[src/rtl/dt_pkg.sv]
// Decision-tree engine package: node record layout, FSM state encoding and
// the built-in iris classification tree used at reset / as the fixed table.
package dt_pkg;

   localparam int FEAT_W    = 5;
   localparam int N_FEAT    = 4;
   localparam int N_NODES   = 32;
   localparam int CLASS_W   = 3;
   localparam int MAX_DEPTH = 8;
   localparam int NODE_W    = $clog2(N_NODES);
   localparam int FIDX_W    = $clog2(N_FEAT);
   localparam int NODE_BITS = 1 + FIDX_W + FEAT_W + 2*NODE_W + CLASS_W;

   typedef enum logic [1:0] {
      ST_IDLE = 2'd0,
      ST_WALK = 2'd1,
      ST_DONE = 2'd2
   } state_e;

   // Field order fixes the cfg_data bit layout: is_leaf is the MSB, class the LSBs.
   typedef struct packed {
      logic                is_leaf;
      logic [FIDX_W-1:0]   feat_idx;
      logic [FEAT_W-1:0]   threshold;
      logic [NODE_W-1:0]   left;
      logic [NODE_W-1:0]   right;
      logic [CLASS_W-1:0]  cls;
   } node_t;

   typedef node_t [N_NODES-1:0] tree_t;

   function automatic node_t mk_int(int f, int t, int l, int r);
      node_t n;
      n.is_leaf   = 1'b0;
      n.feat_idx  = FIDX_W'(f);
      n.threshold = FEAT_W'(t);
      n.left      = NODE_W'(l);
      n.right     = NODE_W'(r);
      n.cls       = '0;
      return n;
   endfunction

   function automatic node_t mk_leaf(int c);
      node_t n;
      n           = '0;
      n.is_leaf   = 1'b1;
      n.cls       = CLASS_W'(c);
      return n;
   endfunction

   // Features: 0=sepal_length 1=sepal_width 2=petal_length 3=petal_width,
   // quantised to FEAT_W bits. Classes: 1=setosa 2=versicolor 3=virginica.
   // Unused slots are class-0 leaves so a stray index terminates cleanly.
   function automatic tree_t build_default_tree();
      tree_t t;
      for (int i = 0; i < N_NODES; i++) t[i] = mk_leaf(0);
      t[0]  = mk_int(3,  3,  1,  2);
      t[1]  = mk_leaf(1);
      t[2]  = mk_int(3,  6,  3,  4);
      t[3]  = mk_int(2,  9,  5,  6);
      t[4]  = mk_int(2, 15,  7,  8);
      t[5]  = mk_int(0,  4,  9, 10);
      t[6]  = mk_int(1,  8, 11, 12);
      t[7]  = mk_int(1, 10, 13, 14);
      t[8]  = mk_leaf(3);
      t[9]  = mk_leaf(3);
      t[10] = mk_leaf(2);
      t[11] = mk_int(0, 20, 15, 16);
      t[12] = mk_leaf(2);
      t[13] = mk_int(3,  8, 17, 18);
      t[14] = mk_leaf(3);
      t[15] = mk_leaf(2);
      t[16] = mk_leaf(3);
      t[17] = mk_int(0, 25, 19, 20);
      t[18] = mk_leaf(3);
      t[19] = mk_leaf(2);
      t[20] = mk_leaf(3);
      return t;
   endfunction

   localparam tree_t DEFAULT_TREE = build_default_tree();

endpackage

[src/rtl/dt_if.sv]
// Sample-in / class-out handshake bundle for the decision-tree engine.
interface dt_if #(
   parameter int FEAT_W  = dt_pkg::FEAT_W,
   parameter int N_FEAT  = dt_pkg::N_FEAT,
   parameter int CLASS_W = dt_pkg::CLASS_W
) ();
   logic                       in_valid;
   logic                       in_ready;
   logic [N_FEAT*FEAT_W-1:0]   in_features;
   logic                       out_valid;
   logic                       out_ready;
   logic [CLASS_W-1:0]         out_class;
   logic                       out_err;

   modport master (
      output in_valid, in_features, out_ready,
      input  in_ready, out_valid, out_class, out_err
   );

   modport slave (
      input  in_valid, in_features, out_ready,
      output in_ready, out_valid, out_class, out_err
   );
endinterface

[src/rtl/dt_node_eval.sv]
// Combinational single-node evaluator: picks the branch for an internal
// node, passes a leaf's class through, and flags bad feature index or
// depth exhaustion.
module dt_node_eval
   import dt_pkg::*;
#(
   parameter int FEAT_W    = dt_pkg::FEAT_W,
   parameter int N_FEAT    = dt_pkg::N_FEAT,
   parameter int MAX_DEPTH = dt_pkg::MAX_DEPTH,
   parameter int DEPTH_W   = $clog2(MAX_DEPTH + 1)
) (
   input  node_t                     node,
   input  logic [N_FEAT*FEAT_W-1:0]  features,
   input  logic [DEPTH_W-1:0]        depth,
   output logic                      is_leaf,
   output logic                      err,
   output logic [NODE_W-1:0]         next_node,
   output logic [CLASS_W-1:0]        cls
);

   logic [FEAT_W-1:0] feat_val;
   logic              idx_bad;

   // Select the addressed feature and resolve branch / leaf / error.
   always_comb begin
      feat_val = '0;
      for (int i = 0; i < N_FEAT; i++)
         if (int'(node.feat_idx) == i) feat_val = features[i*FEAT_W +: FEAT_W];
      idx_bad   = int'(node.feat_idx) >= N_FEAT;
      is_leaf   = node.is_leaf;
      cls       = node.cls;
      err       = !node.is_leaf && (idx_bad || int'(depth) >= MAX_DEPTH);
      next_node = (feat_val <= node.threshold) ? node.left : node.right;
   end

endmodule

[src/rtl/dt_engine.sv]
// Decision-tree inference engine: accepts a feature vector, walks the node
// table one node per cycle and returns the leaf class (or an error).
// Optional macro DT_PROG_EN makes the node table a reset-loaded register
// file writable through the cfg_* port while idle.
module dt_engine
   import dt_pkg::*;
#(
   parameter int FEAT_W    = dt_pkg::FEAT_W,
   parameter int N_FEAT    = dt_pkg::N_FEAT,
   parameter int N_NODES   = dt_pkg::N_NODES,
   parameter int CLASS_W   = dt_pkg::CLASS_W,
   parameter int MAX_DEPTH = dt_pkg::MAX_DEPTH
) (
   input  logic                          clk,
   input  logic                          reset,
`ifdef DT_PROG_EN
   input  logic                          cfg_we,
   input  logic [$clog2(N_NODES)-1:0]    cfg_addr,
   input  logic [NODE_BITS-1:0]          cfg_data,
`endif
   dt_if.slave                           bus
);

   localparam int NODE_IDX_W = $clog2(N_NODES);
   localparam int DEPTH_W    = $clog2(MAX_DEPTH + 1);

   localparam logic [1:0] IDLE = ST_IDLE;
   localparam logic [1:0] WALK = ST_WALK;
   localparam logic [1:0] DONE = ST_DONE;

   logic [1:0]                 state;
   logic [NODE_IDX_W-1:0]      node_idx;
   logic [DEPTH_W-1:0]         depth;
   logic [N_FEAT*FEAT_W-1:0]   feat_q;
   logic                       out_valid_r;
   logic                       out_err_r;
   logic [CLASS_W-1:0]         out_class_r;
   logic                       cfg_we_i;
   tree_t                      tbl;
   node_t                      cur_node;
   logic                       ev_leaf;
   logic                       ev_err;
   logic [NODE_W-1:0]          ev_next;
   logic [CLASS_W-1:0]         ev_cls;

`ifdef DT_PROG_EN
   assign cfg_we_i = cfg_we;

   // Node table registers: reloaded on reset, writable only while idle.
   always_ff @(posedge clk) begin
      if (reset)
         tbl <= DEFAULT_TREE;
      else if (state == IDLE && cfg_we)
         tbl[cfg_addr] <= node_t'(cfg_data);
   end
`else
   assign cfg_we_i = 1'b0;
   assign tbl      = DEFAULT_TREE;
`endif

   assign cur_node = tbl[node_idx];

   dt_node_eval #(
      .FEAT_W    (FEAT_W),
      .N_FEAT    (N_FEAT),
      .MAX_DEPTH (MAX_DEPTH),
      .DEPTH_W   (DEPTH_W)
   ) u_eval (
      .node      (cur_node),
      .features  (feat_q),
      .depth     (depth),
      .is_leaf   (ev_leaf),
      .err       (ev_err),
      .next_node (ev_next),
      .cls       (ev_cls)
   );

   // A config write takes priority over accepting a sample in the same cycle.
   assign bus.in_ready  = (state == IDLE) && !cfg_we_i;
   assign bus.out_valid = out_valid_r;
   assign bus.out_class = out_class_r;
   assign bus.out_err   = out_err_r;

   // Control FSM: accept, walk one node per cycle, hold result until taken.
   always_ff @(posedge clk) begin
      if (reset) begin
         state       <= IDLE;
         out_valid_r <= 1'b0;
         out_class_r <= '0;
         out_err_r   <= 1'b0;
      end else begin
         case (state)
            IDLE: begin
               if (bus.in_valid && bus.in_ready) begin
                  feat_q   <= bus.in_features;
                  node_idx <= '0;
                  depth    <= '0;
                  state    <= WALK;
               end
            end
            WALK: begin
               if (ev_leaf) begin
                  out_class_r <= ev_cls;
                  out_err_r   <= 1'b0;
                  out_valid_r <= 1'b1;
                  state       <= DONE;
               end else if (ev_err) begin
                  out_class_r <= '0;
                  out_err_r   <= 1'b1;
                  out_valid_r <= 1'b1;
                  state       <= DONE;
               end else begin
                  node_idx <= NODE_IDX_W'(ev_next);
                  depth    <= depth + DEPTH_W'(1);
               end
            end
            DONE: begin
               if (bus.out_ready) begin
                  out_valid_r <= 1'b0;
                  state       <= IDLE;
               end
            end
            default: state <= IDLE;
         endcase
      end
   end

endmodule

[src/flat_wrapper.sv]
// flat-port wrapper written by rule: the top's interface ports become plain ports
module dt_engine_flat import dt_pkg::*;
#(
   parameter int FEAT_W    = dt_pkg::FEAT_W,
   parameter int N_FEAT    = dt_pkg::N_FEAT,
   parameter int N_NODES   = dt_pkg::N_NODES,
   parameter int CLASS_W   = dt_pkg::CLASS_W,
   parameter int MAX_DEPTH = dt_pkg::MAX_DEPTH
)
  (clk, reset, bus_in_valid, bus_in_features, bus_out_ready, bus_in_ready, bus_out_valid, bus_out_class, bus_out_err);
  dt_if #(.FEAT_W(FEAT_W), .N_FEAT(N_FEAT), .CLASS_W(CLASS_W)) bus_i ();
  input  logic clk;
  input  logic reset;
  input wire logic [$bits(bus_i.in_valid)-1:0] bus_in_valid;
  input wire logic [$bits(bus_i.in_features)-1:0] bus_in_features;
  input wire logic [$bits(bus_i.out_ready)-1:0] bus_out_ready;
  output wire logic [$bits(bus_i.in_ready)-1:0] bus_in_ready;
  output wire logic [$bits(bus_i.out_valid)-1:0] bus_out_valid;
  output wire logic [$bits(bus_i.out_class)-1:0] bus_out_class;
  output wire logic [$bits(bus_i.out_err)-1:0] bus_out_err;
  assign bus_i.in_valid = bus_in_valid;
  assign bus_i.in_features = bus_in_features;
  assign bus_i.out_ready = bus_out_ready;
  assign bus_in_ready = bus_i.in_ready;
  assign bus_out_valid = bus_i.out_valid;
  assign bus_out_class = bus_i.out_class;
  assign bus_out_err = bus_i.out_err;
  dt_engine #(.FEAT_W(FEAT_W), .N_FEAT(N_FEAT), .N_NODES(N_NODES), .CLASS_W(CLASS_W), .MAX_DEPTH(MAX_DEPTH)) u_core (.clk(clk), .reset(reset), .bus(bus_i));
endmodule
[config.mk]
export PLATFORM = asap7
export DESIGN_NAME = dt_engine_flat
export DESIGN_NICKNAME = d
export VERILOG_FILES = /design/src/rtl/dt_pkg.sv /design/src/rtl/dt_if.sv /design/src/rtl/dt_node_eval.sv /design/src/rtl/dt_engine.sv /design/src/flat_wrapper.sv
export SDC_FILE = /design/constraint.sdc
export NUM_CORES = 1
export LEC_CHECK = 0
export ABC_AREA = 1
export BUFFER_PORTS_ARGS = -buffer_cell BUFx3_ASAP7_75t_R
export CORE_MARGIN = 2
export CORE_UTILIZATION = 30
export CORNER = BC
export CTS_CLUSTER_SIZE = 10
export DETAILED_ROUTE_END_ITERATION = 10
export SETUP_SLACK_MARGIN = 5.0
export SLEW_MARGIN = 25
export SYNTH_ARGS = -nofsm -noshare
export SYNTH_HDL_FRONTEND = slang
export SYNTH_SLANG_ARGS = --single-unit
[constraint.sdc]
# times in ps, capacitances in fF
create_clock -name clk -period 400 [get_ports clk]
set_input_delay 40 -clock clk [delete_from_list [all_inputs] [get_ports clk]]
set_output_delay 40 -clock clk [all_outputs]
set_load 1 [all_outputs]
After elaboration in Yosys (flattened, before gate mapping)
Memories as Yosys holds them, arrays and structs flattened. A register that Yosys moved wholly into a read port is not among the register bits.
Index checks and enable logic that the tools add are counted.
{"block": "totals", "reg_bits": 36, "romBits": 672, "output_inout_bits": 6, "word_cells": 63, "mem_count": 1}
{"block": "op_classes", "addsub": 1, "order_cmp": 3, "n_eq_ne": 10, "n_mux": 27, "bitwise": 1, "n_reduce_logical": 13}
{"name": "(name not given)", "depth": 32, "word_bits": 21, "read_ports": 1, "rd_clocked_by_memory_dff": 1, "wr": 0, "line": "dt_engine.sv:61", "rtl": "assign cur_node = tbl[node_idx];"}
{"operator": "$mux W5", "count": 9}
{"operator": "$mux W21", "count": 1}
{"operator": "$mux W4", "count": 3}
{"operator": "$pmux W5 S2", "count": 1}
{"operator": "$reduce_and A3 Y1", "count": 3}
{"operator": "$mux W2", "count": 4}
{"operator": "$ne A2 B2 Y1 const B", "count": 4}
{"operator": "$pmux W4 S2", "count": 1}
{"operator": "$eq A2 B2 Y1 const B", "count": 3}
{"operator": "$lt A5 B6 Y1 const B", "count": 1}
{"operator": "$mux W3", "count": 2}
{"operator": "$pmux W2 S3", "count": 1}
{"operator": "$reduce_bool A2 Y1", "count": 3}
{"operator": "$le A5 B5 Y1", "count": 1}
{"operator": "$reduce_and A5 Y1", "count": 1}
{"operator": "$add A4 B1 Y4 const B", "count": 1}
{"operator": "$eq A2 B1 Y1 const B", "count": 2}
{"operator": "$ge A4 B4 Y1 const B", "count": 1}
{"operator": "$logic_not A2 Y1", "count": 2}
{"operator": "$mux W1", "count": 4}
{"operator": "$ne A3 B2 Y1 const B", "count": 1}
{"operator": "$logic_and A1 B1 Y1", "count": 2}
{"operator": "$pmux W1 S2", "count": 1}
{"operator": "$reduce_and A2 Y1", "count": 1}
{"operator": "2 further kinds", "count": 2}

Longest topological paths before layout
Gate-level depths: netlist (run 1).
{"block": "logic_depth", "depth_word": 13, "ltp_mapped": 18, "ltp_nobuf": 17}

Modules after synthesis
Synthesis (run 1) repeated with hierarchy kept, for this count alone.
{"block": "unflattened", "hier_cells": 410, "area_unflattened_um2": 50.301}
{"mod": "dt_engine", "n_inst": 1, "cells_per_inst": 296, "area_per_inst_um2": 37.383, "seq_area_each_um2": 16.038}
{"mod": "dt_node_eval", "n_inst": 1, "cells_per_inst": 114, "area_per_inst_um2": 12.918, "seq_area_each_um2": 0.000}

Worst setup path after synthesis (run 1)
No wires, ideal clock.
{"block": "synth_path", "kind": "register -> register", "start": "reg u_core.cur_node[18] (netlist name)", "end": "reg u_core.cur_node[16] (netlist name)", "t_arrival_ps": 296.8, "slack_ps": 92.1, "stages_incl_launch_ff": 17, "path_buffers": 1, "path_cell_list": "DFFHQNx1 -> BUFx12f -> NAND2x2 -> INVx3 -> AOI22x1 -> AND3x2 -> INVx2 -> NAND2x2 -> INVx1 -> AOI21x1 -> NOR2x1 -> NOR2x1 -> AOI21x1 -> NAND2x2 -> NOR2x2 -> INVx6 -> NAND3x1"}

==> flow_metrics.py, run 1 <==
metrics = {
    "critical_path": {
        "crit_path_end": "u_core.cur_node[16]",
        "cp-startpoint": "u_core.cur_node[19]",
        "cp_data_required_time_ps": 437,
        "path_class": "flip-flop to flip-flop",
        "cp.depth": 17,
        "crit_path_top_delay_cell": "DFFHQNx1",
        "r2r-start": "u_core.cur_node[19]",
        "start_kind": "flip-flop",
        "crit_family": "simple AND/OR/NAND/NOR gates",
        "crit_top_cell": "NOR2x2",
        "worstSetupEndpointType": "flip-flop",
        "cp.arrival_ps": 372,
        "r2r-end": "u_core.cur_node[16]",
        "critPathMaxStageDelay_ps": 38,
        "cp_num_buf_inv": 5,
        "reg2reg_depth": 17,
        "worstPathCellList": "BUFx3, INVx11, NOR2x2, NAND2x2, NAND3x1, NAND2x2, NOR2x2, INVx1, OAI21x1, AOI21x1, NAND2x1, AOI21x1, BUFx3, NAND2x1, NOR2x2, INVx6, NAND3x1",
        "rrSetupSlack_ps": 65,
        "path_max_fanout": 9,
    },
    "finish": {
        "final_net_count": 402,
        "fillers": 670,
        "fin_util": 0.349,
        "area_growth_syn_to_layout_pct": 11.5,
        "antenna_cells": 0,
        "drive_gt1_frac": 0.232,
        "finalNonFillerCells": 465,
    },
    "detailed_routing": {
        "drc": 0,
        "wl_per_cell_um": 1.55,
        "drtAntennaViolNets": 0,
        "dr.first_iter.drc_count": 44,
        "dr_total_vias": 2628,
        "first_pass_iters": 3,
        "detail_route.vias_per_cell": 5.65,
        "drt_wl_total_um": 719,
    },
    "timing": {
        "max_freq_ghz": 2.98,
        "tns_ps": 0,
        "layout_min_cycle_time_ps": 335,
        "rsz0062_at_grt": "false",
        "clock_skew_ps": 4.81,
        "finalMaxSlewViolations": 0,
        "worstMarginPinSlew_ps": 120,
        "final-hold-violation-count": 0,
        "final.period_utilization": 0.838,
        "setup-violations-final": 0,
        "maxSlewHeadroom": 0.626,
    },
    "min_path": {
        "hold_class": "input port to flip-flop",
    },
    "yosys": {
        "yosysSeqAreaShare": 0.364,
        "ys_ff_latch": 54,
        "synth-main-ff-cell": "DFFHQNx1",
        "synth_area_um2": 43.3,
        "avgSynthCellArea_um2": 0.124,
        "yosysTopAreaCellShare": 0.364,
        "synth_area_leaders": "DFFHQNx1 36%, NOR2x1 9.3%, OAI21x1 6.2%, INVx1 6.2%, NAND2x1 6.1%",
        "synth_top_cell_by_area": "DFFHQNx1",
        "yosys_warnings": 1,
        "syn-instance-count": 349,
        "async_flop_share": 0,
        "synth_fp_nets": 373,
        "ys_types": 35,
    },
    "power": {
        "swShare": 0.460,
        "p_sw_uw": 522,
        "leakage_nw": 29.3,
        "clkPwrFrac": 0.101,
        "peakVddDrop_uv": 4560,
        "seq_power_share": 0.331,
        "combPwrFrac": 0.568,
        "internal_power_uw": 613,
        "p_per_area_nw_per_um2": 23500,
    },
    "global_routing": {
        "grt_pass1_wl_mm": 1.19,
        "grt.total_usage": 0.0350,
        "overflow": 0,
        "grt_max_degree": 25,
        "grt_pass1_vias": 2525,
    },
    "placement": {
        "post-place-cells": 457,
        "gp_congestion": 0.535,
        "hpwl_um": 590,
        "portBuffers": 28,
    },
    "outcome": {
        "status": "finished, final reports clean",
    },
    "floorplan": {
        "dieArea_um2": 257,
        "die_w_um": 16.0,
        "rows": 43,
        "core-area_um2": 139,
        "start_util": 0.313,
        "die_y_um": 16.0,
        "pin_count": 30,
    },
    "cts": {
        "cts_hold_buf": 0,
        "clock-root-buffer": "BUFx4",
        "clkTransAtPathRegs_ps": 26,
        "clock_sinks": 54,
        "cts_resized": 0,
        "clkLatencyLatePin_ps": 47,
        "cts_tree": "built",
        "clock_tree.buffer_depth": 2,
        "ctsHtreeMaxLevel": 2,
        "cts_setup_buffers": 0,
        "cts_buffers": 5,
    },
    "flow_run": {
        "cap_violations": 0,
    },
}
==> synth_stat cells, types with 2 or more instances <==
| cell type | n |
|---|---|
| BUFx3 | 2 |
| INVx1 | 61 |
| OA211x2 | 2 |
| AO32x1 | 3 |
| AND3x1 | 7 |
| AOI22x1 | 4 |
| AO21x2 | 2 |
| OA21x2 | 6 |
| AOI21x1 | 22 |
| NOR3x1 | 3 |
| INVx2 | 3 |
| BUFx2 | 6 |
| NAND2x1 | 30 |
| BUFx12f | 2 |
| AO21x1 | 25 |
| DFFHQNx1 | 54 |
| NAND3x1 | 9 |
| OAI21x1 | 23 |
| AND2x2 | 7 |
| AND2x4 | 3 |
| NAND2x2 | 13 |
| NOR2x2 | 4 |
| NOR2x1 | 46 |
==> worst min path at each step <==
stage | startpoint | to | slack [ps] | cells past startpoint
finish | bus_in_features[11] | u_core.feat_q[11] | 2 | 2
global route | bus_in_features[6] | u_core.feat_q[6] | 1 | 2
CTS | bus_in_features[6] | u_core.feat_q[6] | 2 | 2
detailed placement | u_core.depth[0] | u_core.depth[0] | 41 | 1
global placement | u_core.depth[0] | u_core.depth[0] | 41 | 1
floorplan | u_core.depth[0] | u_core.depth[0] | 40 | 1
==> worst register-to-register path, stage delays in order, from the launching register on <==
cell and delay, ps:
DFFHQNx1 38, BUFx3 30, INVx11 14, NOR2x2 17, NAND2x2 16, NAND3x1 15
NAND2x2 13, NOR2x2 10, INVx1 10, OAI21x1 10, AOI21x1 28, NAND2x1 17
AOI21x1 23, BUFx3 28, NAND2x1 15, NOR2x2 18, INVx6 11, NAND3x1 14
==> cells by family after synthesis <==
logic type             synth area share
AOI/OAI and AO/OA                 0.221
buffers and inverters             0.107
DFF                               0.364
other                           0.00101
and+or+nand+nor                   0.307
==> layout by cell type, fill, tap and decap left out, types with 9 or more instances in the layout <==
| cell | n |
|---|---|
| NAND2x1 | 30 |
| INVx1 | 61 |
| OAI21x1 | 23 |
| BUFx3 | 33 |
| NOR2x1 | 46 |
| DFFHQNx1 | 54 |
| AO21x1 | 25 |
| NAND3x1 | 9 |
| AOI21x1 | 22 |
| NAND2x2 | 13 |
==> power groups by stage <==
stage | clock network, mW | registers (mW) | logic [mW]
floorplan | 0 | 0.385 | 0.597
global placement | 0 | 0.386 | 0.645
detailed placement | 0 | 0.385 | 0.648
CTS | 0.117 | 0.377 | 0.649
global route | 0.122 | 0.380 | 0.678
finish | 0.115 | 0.376 | 0.644
==> flip-flops by register name (all words and copies together), names as in the netlist <==
signal,flops
u_core.cur_node,19
u_core.bus.out_valid,1
u_core.feat_q,20
u_core.node_idx,5
u_core.depth,4
u_core.state,2
u_core.bus.out_err,1
u_core.bus.out_class,2
==> layout make-up <==
| cell class | count | area, um^2 | area share |
|---|---|---|---|
| clock buffer | 5 | 0.510 | 0.0106 |
| tap | 86 | 2.51 | 0.0519 |
| clock inverter | 3 | 0.350 | 0.00724 |
| tie | 1 | 0.0437 | 0.000905 |
| timing repair buffer | 33 | 2.89 | 0.0597 |
| sequential | 54 | 15.7 | 0.326 |
| inverter | 68 | 3.37 | 0.0697 |
| multi-input combinational | 215 | 22.9 | 0.474 |
==> metrics by stage <==
stage	power [mW]	worst slack [ps]	instance area, um^2	hold WS [ps]
after floorplan	0.982	92.1	43.3	40.2
after global placement	1.03	71.4	47.5	41.3
after detailed placement	1.03	68.1	47.5	41.5
after CTS	1.14	68.8	48.3	2.37
after global routing	1.18	50.4	48.3	1.10
final	1.13	64.8	48.3	2.29
==> layer usage <==
layer  vias up  routed length, um  global-route usage  part of all wire
M4          33                 30             0.00905             0.042
M3          67                328              0.0644              0.46
M1        1149                  -                   -                 -
M7           -                  0                   0                 0
M2        1379                317              0.0791              0.44
M5           0                 43              0.0185             0.060
M6           0                  0                   0                 0
Note: power is estimated with default switching activity, not from simulation.
==> run 2: changes to the inputs <==
- clock period: 400 -> 290 ps (I/O delays scaled with it)
==> run 2 against run 1 <==
Net effect:
- the run now ends with negative setup slack unresolved
- via count increased by 11%
- hold slack better by 0.56 ps
- register-to-register slack got worse by 73 ps
- flip-flop and latch count did not move
- global-route usage grew 0.39 points
- critical path type unchanged
- largest cell class unchanged
==> flow_metrics.py, run 2 (synthesis results as in run 1) <==
metrics = {
    "floorplan": {
        "die_w_um": 16.0,
        "start_util": 0.313,
        "rows": 43,
        "core-area_um2": 139,
        "dieArea_um2": 257,
        "die_y_um": 16.0,
        "pin_count": 30,
    },
    "critical_path": {
        "cp_num_buf_inv": 5,
        "crit_top_cell": "NOR2x2",
        "cp.arrival_ps": 335,
        "cp_data_required_time_ps": 327,
        "crit_path_end": "u_core.cur_node[7]",
        "worstPathCellList": "BUFx6f, INVx11, NOR2x2, NAND2x2, NAND3x2, NAND2x2, NOR2x2, BUFx3, AOI21x1, OAI21x1, BUFx3, OA21x2, NOR2x1, NAND2x1, NOR2x2, INVx6, NAND3x1",
        "crit_path_top_delay_cell": "DFFHQNx1",
        "start_kind": "flip-flop",
        "path_class": "flip-flop to flip-flop",
        "path_max_fanout": 7,
        "worstSetupEndpointType": "flip-flop",
        "crit_family": "simple AND/OR/NAND/NOR gates",
        "r2r-start": "u_core.cur_node[19]",
        "cp.depth": 17,
        "rrSetupSlack_ps": -8,
        "critPathMaxStageDelay_ps": 41,
        "r2r-end": "u_core.cur_node[7]",
        "cp-startpoint": "u_core.cur_node[19]",
        "reg2reg_depth": 17,
    },
    "global_routing": {
        "grt.total_usage": 0.0389,
        "grt_pass1_wl_mm": 1.32,
        "grt_pass1_vias": 2898,
        "overflow": 0,
        "grt_max_degree": 24,
    },
    "detailed_routing": {
        "wl_m4_um": 23,
        "wl_m2_um": 354,
        "m3_wirelength_um": 382,
        "first_pass_iters": 4,
        "wl_per_cell_um": 1.50,
        "dr.first_iter.drc_count": 58,
        "drt_wl_total_um": 804,
        "detail_route.vias_per_cell": 5.43,
        "drtAntennaViolNets": 0,
        "top_layer_used": "M5",
        "dr_total_vias": 2913,
        "drc": 0,
    },
    "timing": {
        "final-hold-violation-count": 0,
        "clock_skew_ps": 4.21,
        "setup-violations-final": 18,
        "final.period_utilization": 1.03,
        "whs_ps": 2.85,
        "finalMaxSlewViolations": 0,
        "rsz0062_at_grt": "true",
        "worstMarginPinSlew_ps": 67.2,
        "layout_setup_ws_ps": -8.18,
        "layout_min_cycle_time_ps": 298,
        "tns_ps": -84.8,
        "max_freq_ghz": 3.35,
        "maxSlewHeadroom": 0.790,
    },
    "min_path": {
        "hold_class": "input port to flip-flop",
    },
    "placement": {
        "hpwl_um": 657,
        "gp_congestion": 0.523,
        "portBuffers": 28,
    },
    "finish": {
        "drive_gt1_frac": 0.380,
        "regArea_um2": 15.8,
        "fillers": 685,
        "layout_commonest_cell": "BUFx3",
        "final_net_count": 473,
        "largest_reg_flops": 20,
        "multi_input_area_um2": 23.4,
        "final_cell_mix": "69 x BUFx3, 57 x INVx1, 53 x DFFHQNx1",
        "antenna_cells": 0,
        "regMostFlops": "u_core.feat_q",
        "area_growth_syn_to_layout_pct": 29.3,
    },
    "cts": {
        "ctsHtreeMaxLevel": 2,
        "clock-root-buffer": "BUFx4",
        "clock_tree.buffer_depth": 2,
        "clock_sinks": 54,
        "clkLatencyLatePin_ps": 46,
        "cts_tree": "built",
        "cts_buffers": 5,
        "clkTransAtPathRegs_ps": 24,
    },
    "outcome": {
        "status": "complete, but fails checks",
        "violations": "negative setup slack",
    },
    "power": {
        "p_per_area_nw_per_um2": 34000,
        "leakage_nw": 37.5,
        "peakVddDrop_uv": 6980,
    },
    "flow_run": {
        "cap_violations": 0,
    },
}
-- run 2: worst register-to-register path, stage by stage, from the launching register on --
cell,delay (ps)
DFFHQNx1,41
BUFx6f,20
INVx11,11
NOR2x2,16
NAND2x2,17
NAND3x2,11
NAND2x2,12
NOR2x2,9
BUFx3,15
AOI21x1,10
OAI21x1,14
BUFx3,19
OA21x2,26
NOR2x1,13
NAND2x1,13
NOR2x2,17
INVx6,11
NAND3x1,15
-- run 2: per-stage QoR --
stage	utilization	setup WS (ps)	total power, mW	area (um^2)	instances
6_report	0.404	-8.18	1.91	56.0	536
5_1_grt	0.404	-19.0	1.98	56.0	536
4_1_cts	0.403	-5.48	1.91	55.8	535
3_5_place_dp	0.376	-10.9	1.64	52.1	498
3_3_place_gp	0.376	-9.23	1.63	52.1	498
2_1_floorplan	-	-10.7	1.38	43.8	349
-- run 2: worst min-delay path by stage --
stage                  startpoint              endpoint  depth (start not counted)  slack, ps
4_1_cts             bus_out_ready  u_core.bus.out_valid                          3          2
2_1_floorplan  bus_in_features[0]      u_core.feat_q[0]                          1         33
6_report            bus_out_ready  u_core.bus.out_valid                          3          3
3_5_place_dp      u_core.depth[0]       u_core.depth[0]                          1         42
3_3_place_gp      u_core.depth[0]       u_core.depth[0]                          1         41
5_1_grt             bus_out_ready  u_core.bus.out_valid                          3          2
-- run 2: layout make-up --
class / count / share of cell area
clock buffers: 6 / 0.0169
clock inverters: 2 / 0.00469
inverters: 68 / 0.0612
multi-input cells: 215 / 0.417
flip-flops and latches: 54 / 0.281
well taps: 86 / 0.0448
tie cells: 1 / 0.000781
repair buffers: 104 / 0.173
-- run 2: power breakdown --
group	switching (mW)	internal [mW]	leakage, nW
logic	0.627	0.559	27.9
registers	0.0631	0.457	8.54
clock network	0.105	0.0956	1.07
total	0.795	1.11	37.5
-- run 2: per-layer routing --
layer	global-route usage	up-vias
M3	0.0752	57
M7	0	-
M6	0	0
M4	0.00739	30
M2	0.0885	1536
M1	-	1290
M5	0.0177	0
-- run 2: timing repair --
item,4_1_cts,5_1_grt
hold buffers,20,0
endpoints found under the hold margin,20,0
resized for setup,2,3
setup buffers,8,1
endpoints found under the setup margin,18,19
cloned,1,0
pin swaps,28,21
==> run 3: changes to the inputs <==
- SETUP_SLACK_MARGIN: 5.0 -> unset
==> run 3 against run 2 <==
Net effect:
- the run still ends with negative setup slack unresolved
- design area shrank 2.0%
- core utilization shrank 0.82 points
- wire length shrank 3.9%
- maximum frequency shrank 0.47%
- combinational power shrank 5%
- critical path type unchanged
- critical endpoint unchanged
- largest power group unchanged
- highest routed layer unchanged
==> flow_metrics.py, run 3 (synthesis results as in run 1) <==
metrics = {
    "global_routing": {
        "grt_pass1_vias": 2799,
        "grt.total_usage": 0.0380,
        "overflow": 0,
        "grt_max_degree": 19,
        "grt_pass1_wl_mm": 1.29,
    },
    "placement": {
        "post-place-cells": 496,
        "post-place-ws_ps": -7.88,
        "hpwl_um": 645,
        "gp_congestion": 0.521,
        "portBuffers": 28,
    },
    "power": {
        "peakVddDrop_uv": 7310,
        "leakage_nw": 35.9,
        "p_per_area_nw_per_um2": 32800,
    },
    "finish": {
        "regMostFlops": "u_core.feat_q",
        "finalNonFillerCells": 530,
        "layout_commonest_cell": "BUFx3",
        "final_net_count": 467,
        "drive_gt1_frac": 0.372,
        "fillers": 675,
        "antenna_cells": 0,
        "regArea_um2": 15.8,
        "largest_reg_flops": 20,
        "multi_input_area_um2": 23.4,
        "final_cell_mix": "70 x BUFx3, 57 x INVx1, 53 x DFFHQNx1",
        "area_growth_syn_to_layout_pct": 26.7,
    },
    "timing": {
        "layout_setup_ws_ps": -9.58,
        "worstMarginPinSlew_ps": 109,
        "maxSlewHeadroom": 0.660,
        "setup-violations-final": 16,
        "layout_min_cycle_time_ps": 300,
        "rsz0062_at_grt": "true",
        "clock_skew_ps": 4.66,
        "final.period_utilization": 1.03,
        "finalMaxSlewViolations": 0,
        "tns_ps": -93.3,
        "final-hold-violation-count": 0,
        "whs_ps": 3.01,
        "max_freq_ghz": 3.34,
    },
    "floorplan": {
        "die_w_um": 16.0,
        "core-area_um2": 139,
        "pin_count": 30,
        "dieArea_um2": 257,
        "start_util": 0.313,
        "rows": 43,
        "die_y_um": 16.0,
    },
    "outcome": {
        "violations": "negative setup slack",
        "status": "complete, but fails checks",
    },
    "detailed_routing": {
        "detail_route.vias_per_cell": 5.43,
        "drc": 0,
        "dr.first_iter.drc_count": 26,
        "drtAntennaViolNets": 0,
        "dr_total_vias": 2878,
        "first_pass_iters": 2,
        "wl_per_cell_um": 1.46,
        "drt_wl_total_um": 773,
    },
    "cts": {
        "ctsHtreeMaxLevel": 2,
        "clock_tree.buffer_depth": 2,
        "cts_buffers": 5,
        "clock-root-buffer": "BUFx4",
        "clock_sinks": 54,
        "clkTransAtPathRegs_ps": 26,
        "cts_tree": "built",
        "clkLatencyLatePin_ps": 47,
    },
    "critical_path": {
        "cp_data_required_time_ps": 327,
        "path_max_fanout": 7,
        "worstSetupEndpointType": "flip-flop",
        "path_class": "flip-flop to flip-flop",
        "cp.arrival_ps": 336,
        "start_kind": "flip-flop",
    },
    "min_path": {
        "hold_class": "input port to flip-flop",
    },
    "flow_run": {
        "cap_violations": 0,
    },
}
[run 3: path summary, 6_finish.rpt]
| check | slack (ps) | cells after the start | endpoint | start |
|---|---|---|---|---|
| worst max-delay path | -10 | 17 | u_core.cur_node[7] | u_core.cur_node[19] |
| worst min-delay path | 3 | 3 | u_core.bus.out_valid | bus_out_ready |
| worst max register to register | -10 | 17 | u_core.cur_node[7] | u_core.cur_node[19] |
| worst min register to register | 42 | 1 | u_core.depth[0] | u_core.depth[0] |
[run 3: worst max-delay path: stages (launching register included)]
cell and delay (ps):
DFFHQNx1 41, BUFx6f 21, INVx11 8, NOR2x2 15, AOI22x1 18, AND3x2 25, INVx2 7, NAND2x2 10
INVx2 6, AOI21x1 24, NOR2x1 14, NOR2x1 10, AOI21x1 18, INVx2 14, NAND2x2 8, NOR2x2 17
INVx6 11, NAND3x1 14
[run 3: layer usage]
| metal | track usage | vias to the layer above | routed length [um] |
|---|---|---|---|
| M3 | 0.0718 | 89 | 358 |
| M5 | 0.0182 | 0 | 42 |
| M1 | - | 1278 | - |
| M4 | 0.00754 | 27 | 27 |
| M2 | 0.0873 | 1484 | 346 |
| M6 | 0 | 0 | 0 |
| M7 | 0 | - | 0 |
[run 3: stage by stage]
step,total power [mW],utilization,instance area [um^2]
after floorplan,1.37,-,43.7
after global placement,1.61,0.373,51.6
after detailed placement,1.62,0.373,51.6
after CTS,1.79,0.393,54.4
after global routing,1.87,0.396,54.9
final,1.80,0.396,54.9
[run 3: report_power, final]
part	total [mW]	switching (mW)	internal, mW
registers	0.520	0.0628	0.457
logic	1.13	0.615	0.516
clock network	0.151	0.100	0.0503
[run 3: final cells by class]
cell class              instances  area share
clock inverters                 3     0.00903
clock buffers                   5     0.00930
tie cells                       1    0.000797
inverters                      68      0.0624
repair buffers                 98       0.159
multi-input cells             215       0.426
flip-flops and latches         54       0.287
well taps                      86      0.0457
[run 3: timing repair]
action | CTS | global route
resized for setup | 4 | 3
setup buffers | 4 | 3
setup endpoints to repair | 10 | 19
pin swaps | 21 | 26
hold buffers | 20 | 0
endpoints found under the hold margin | 20 | 0
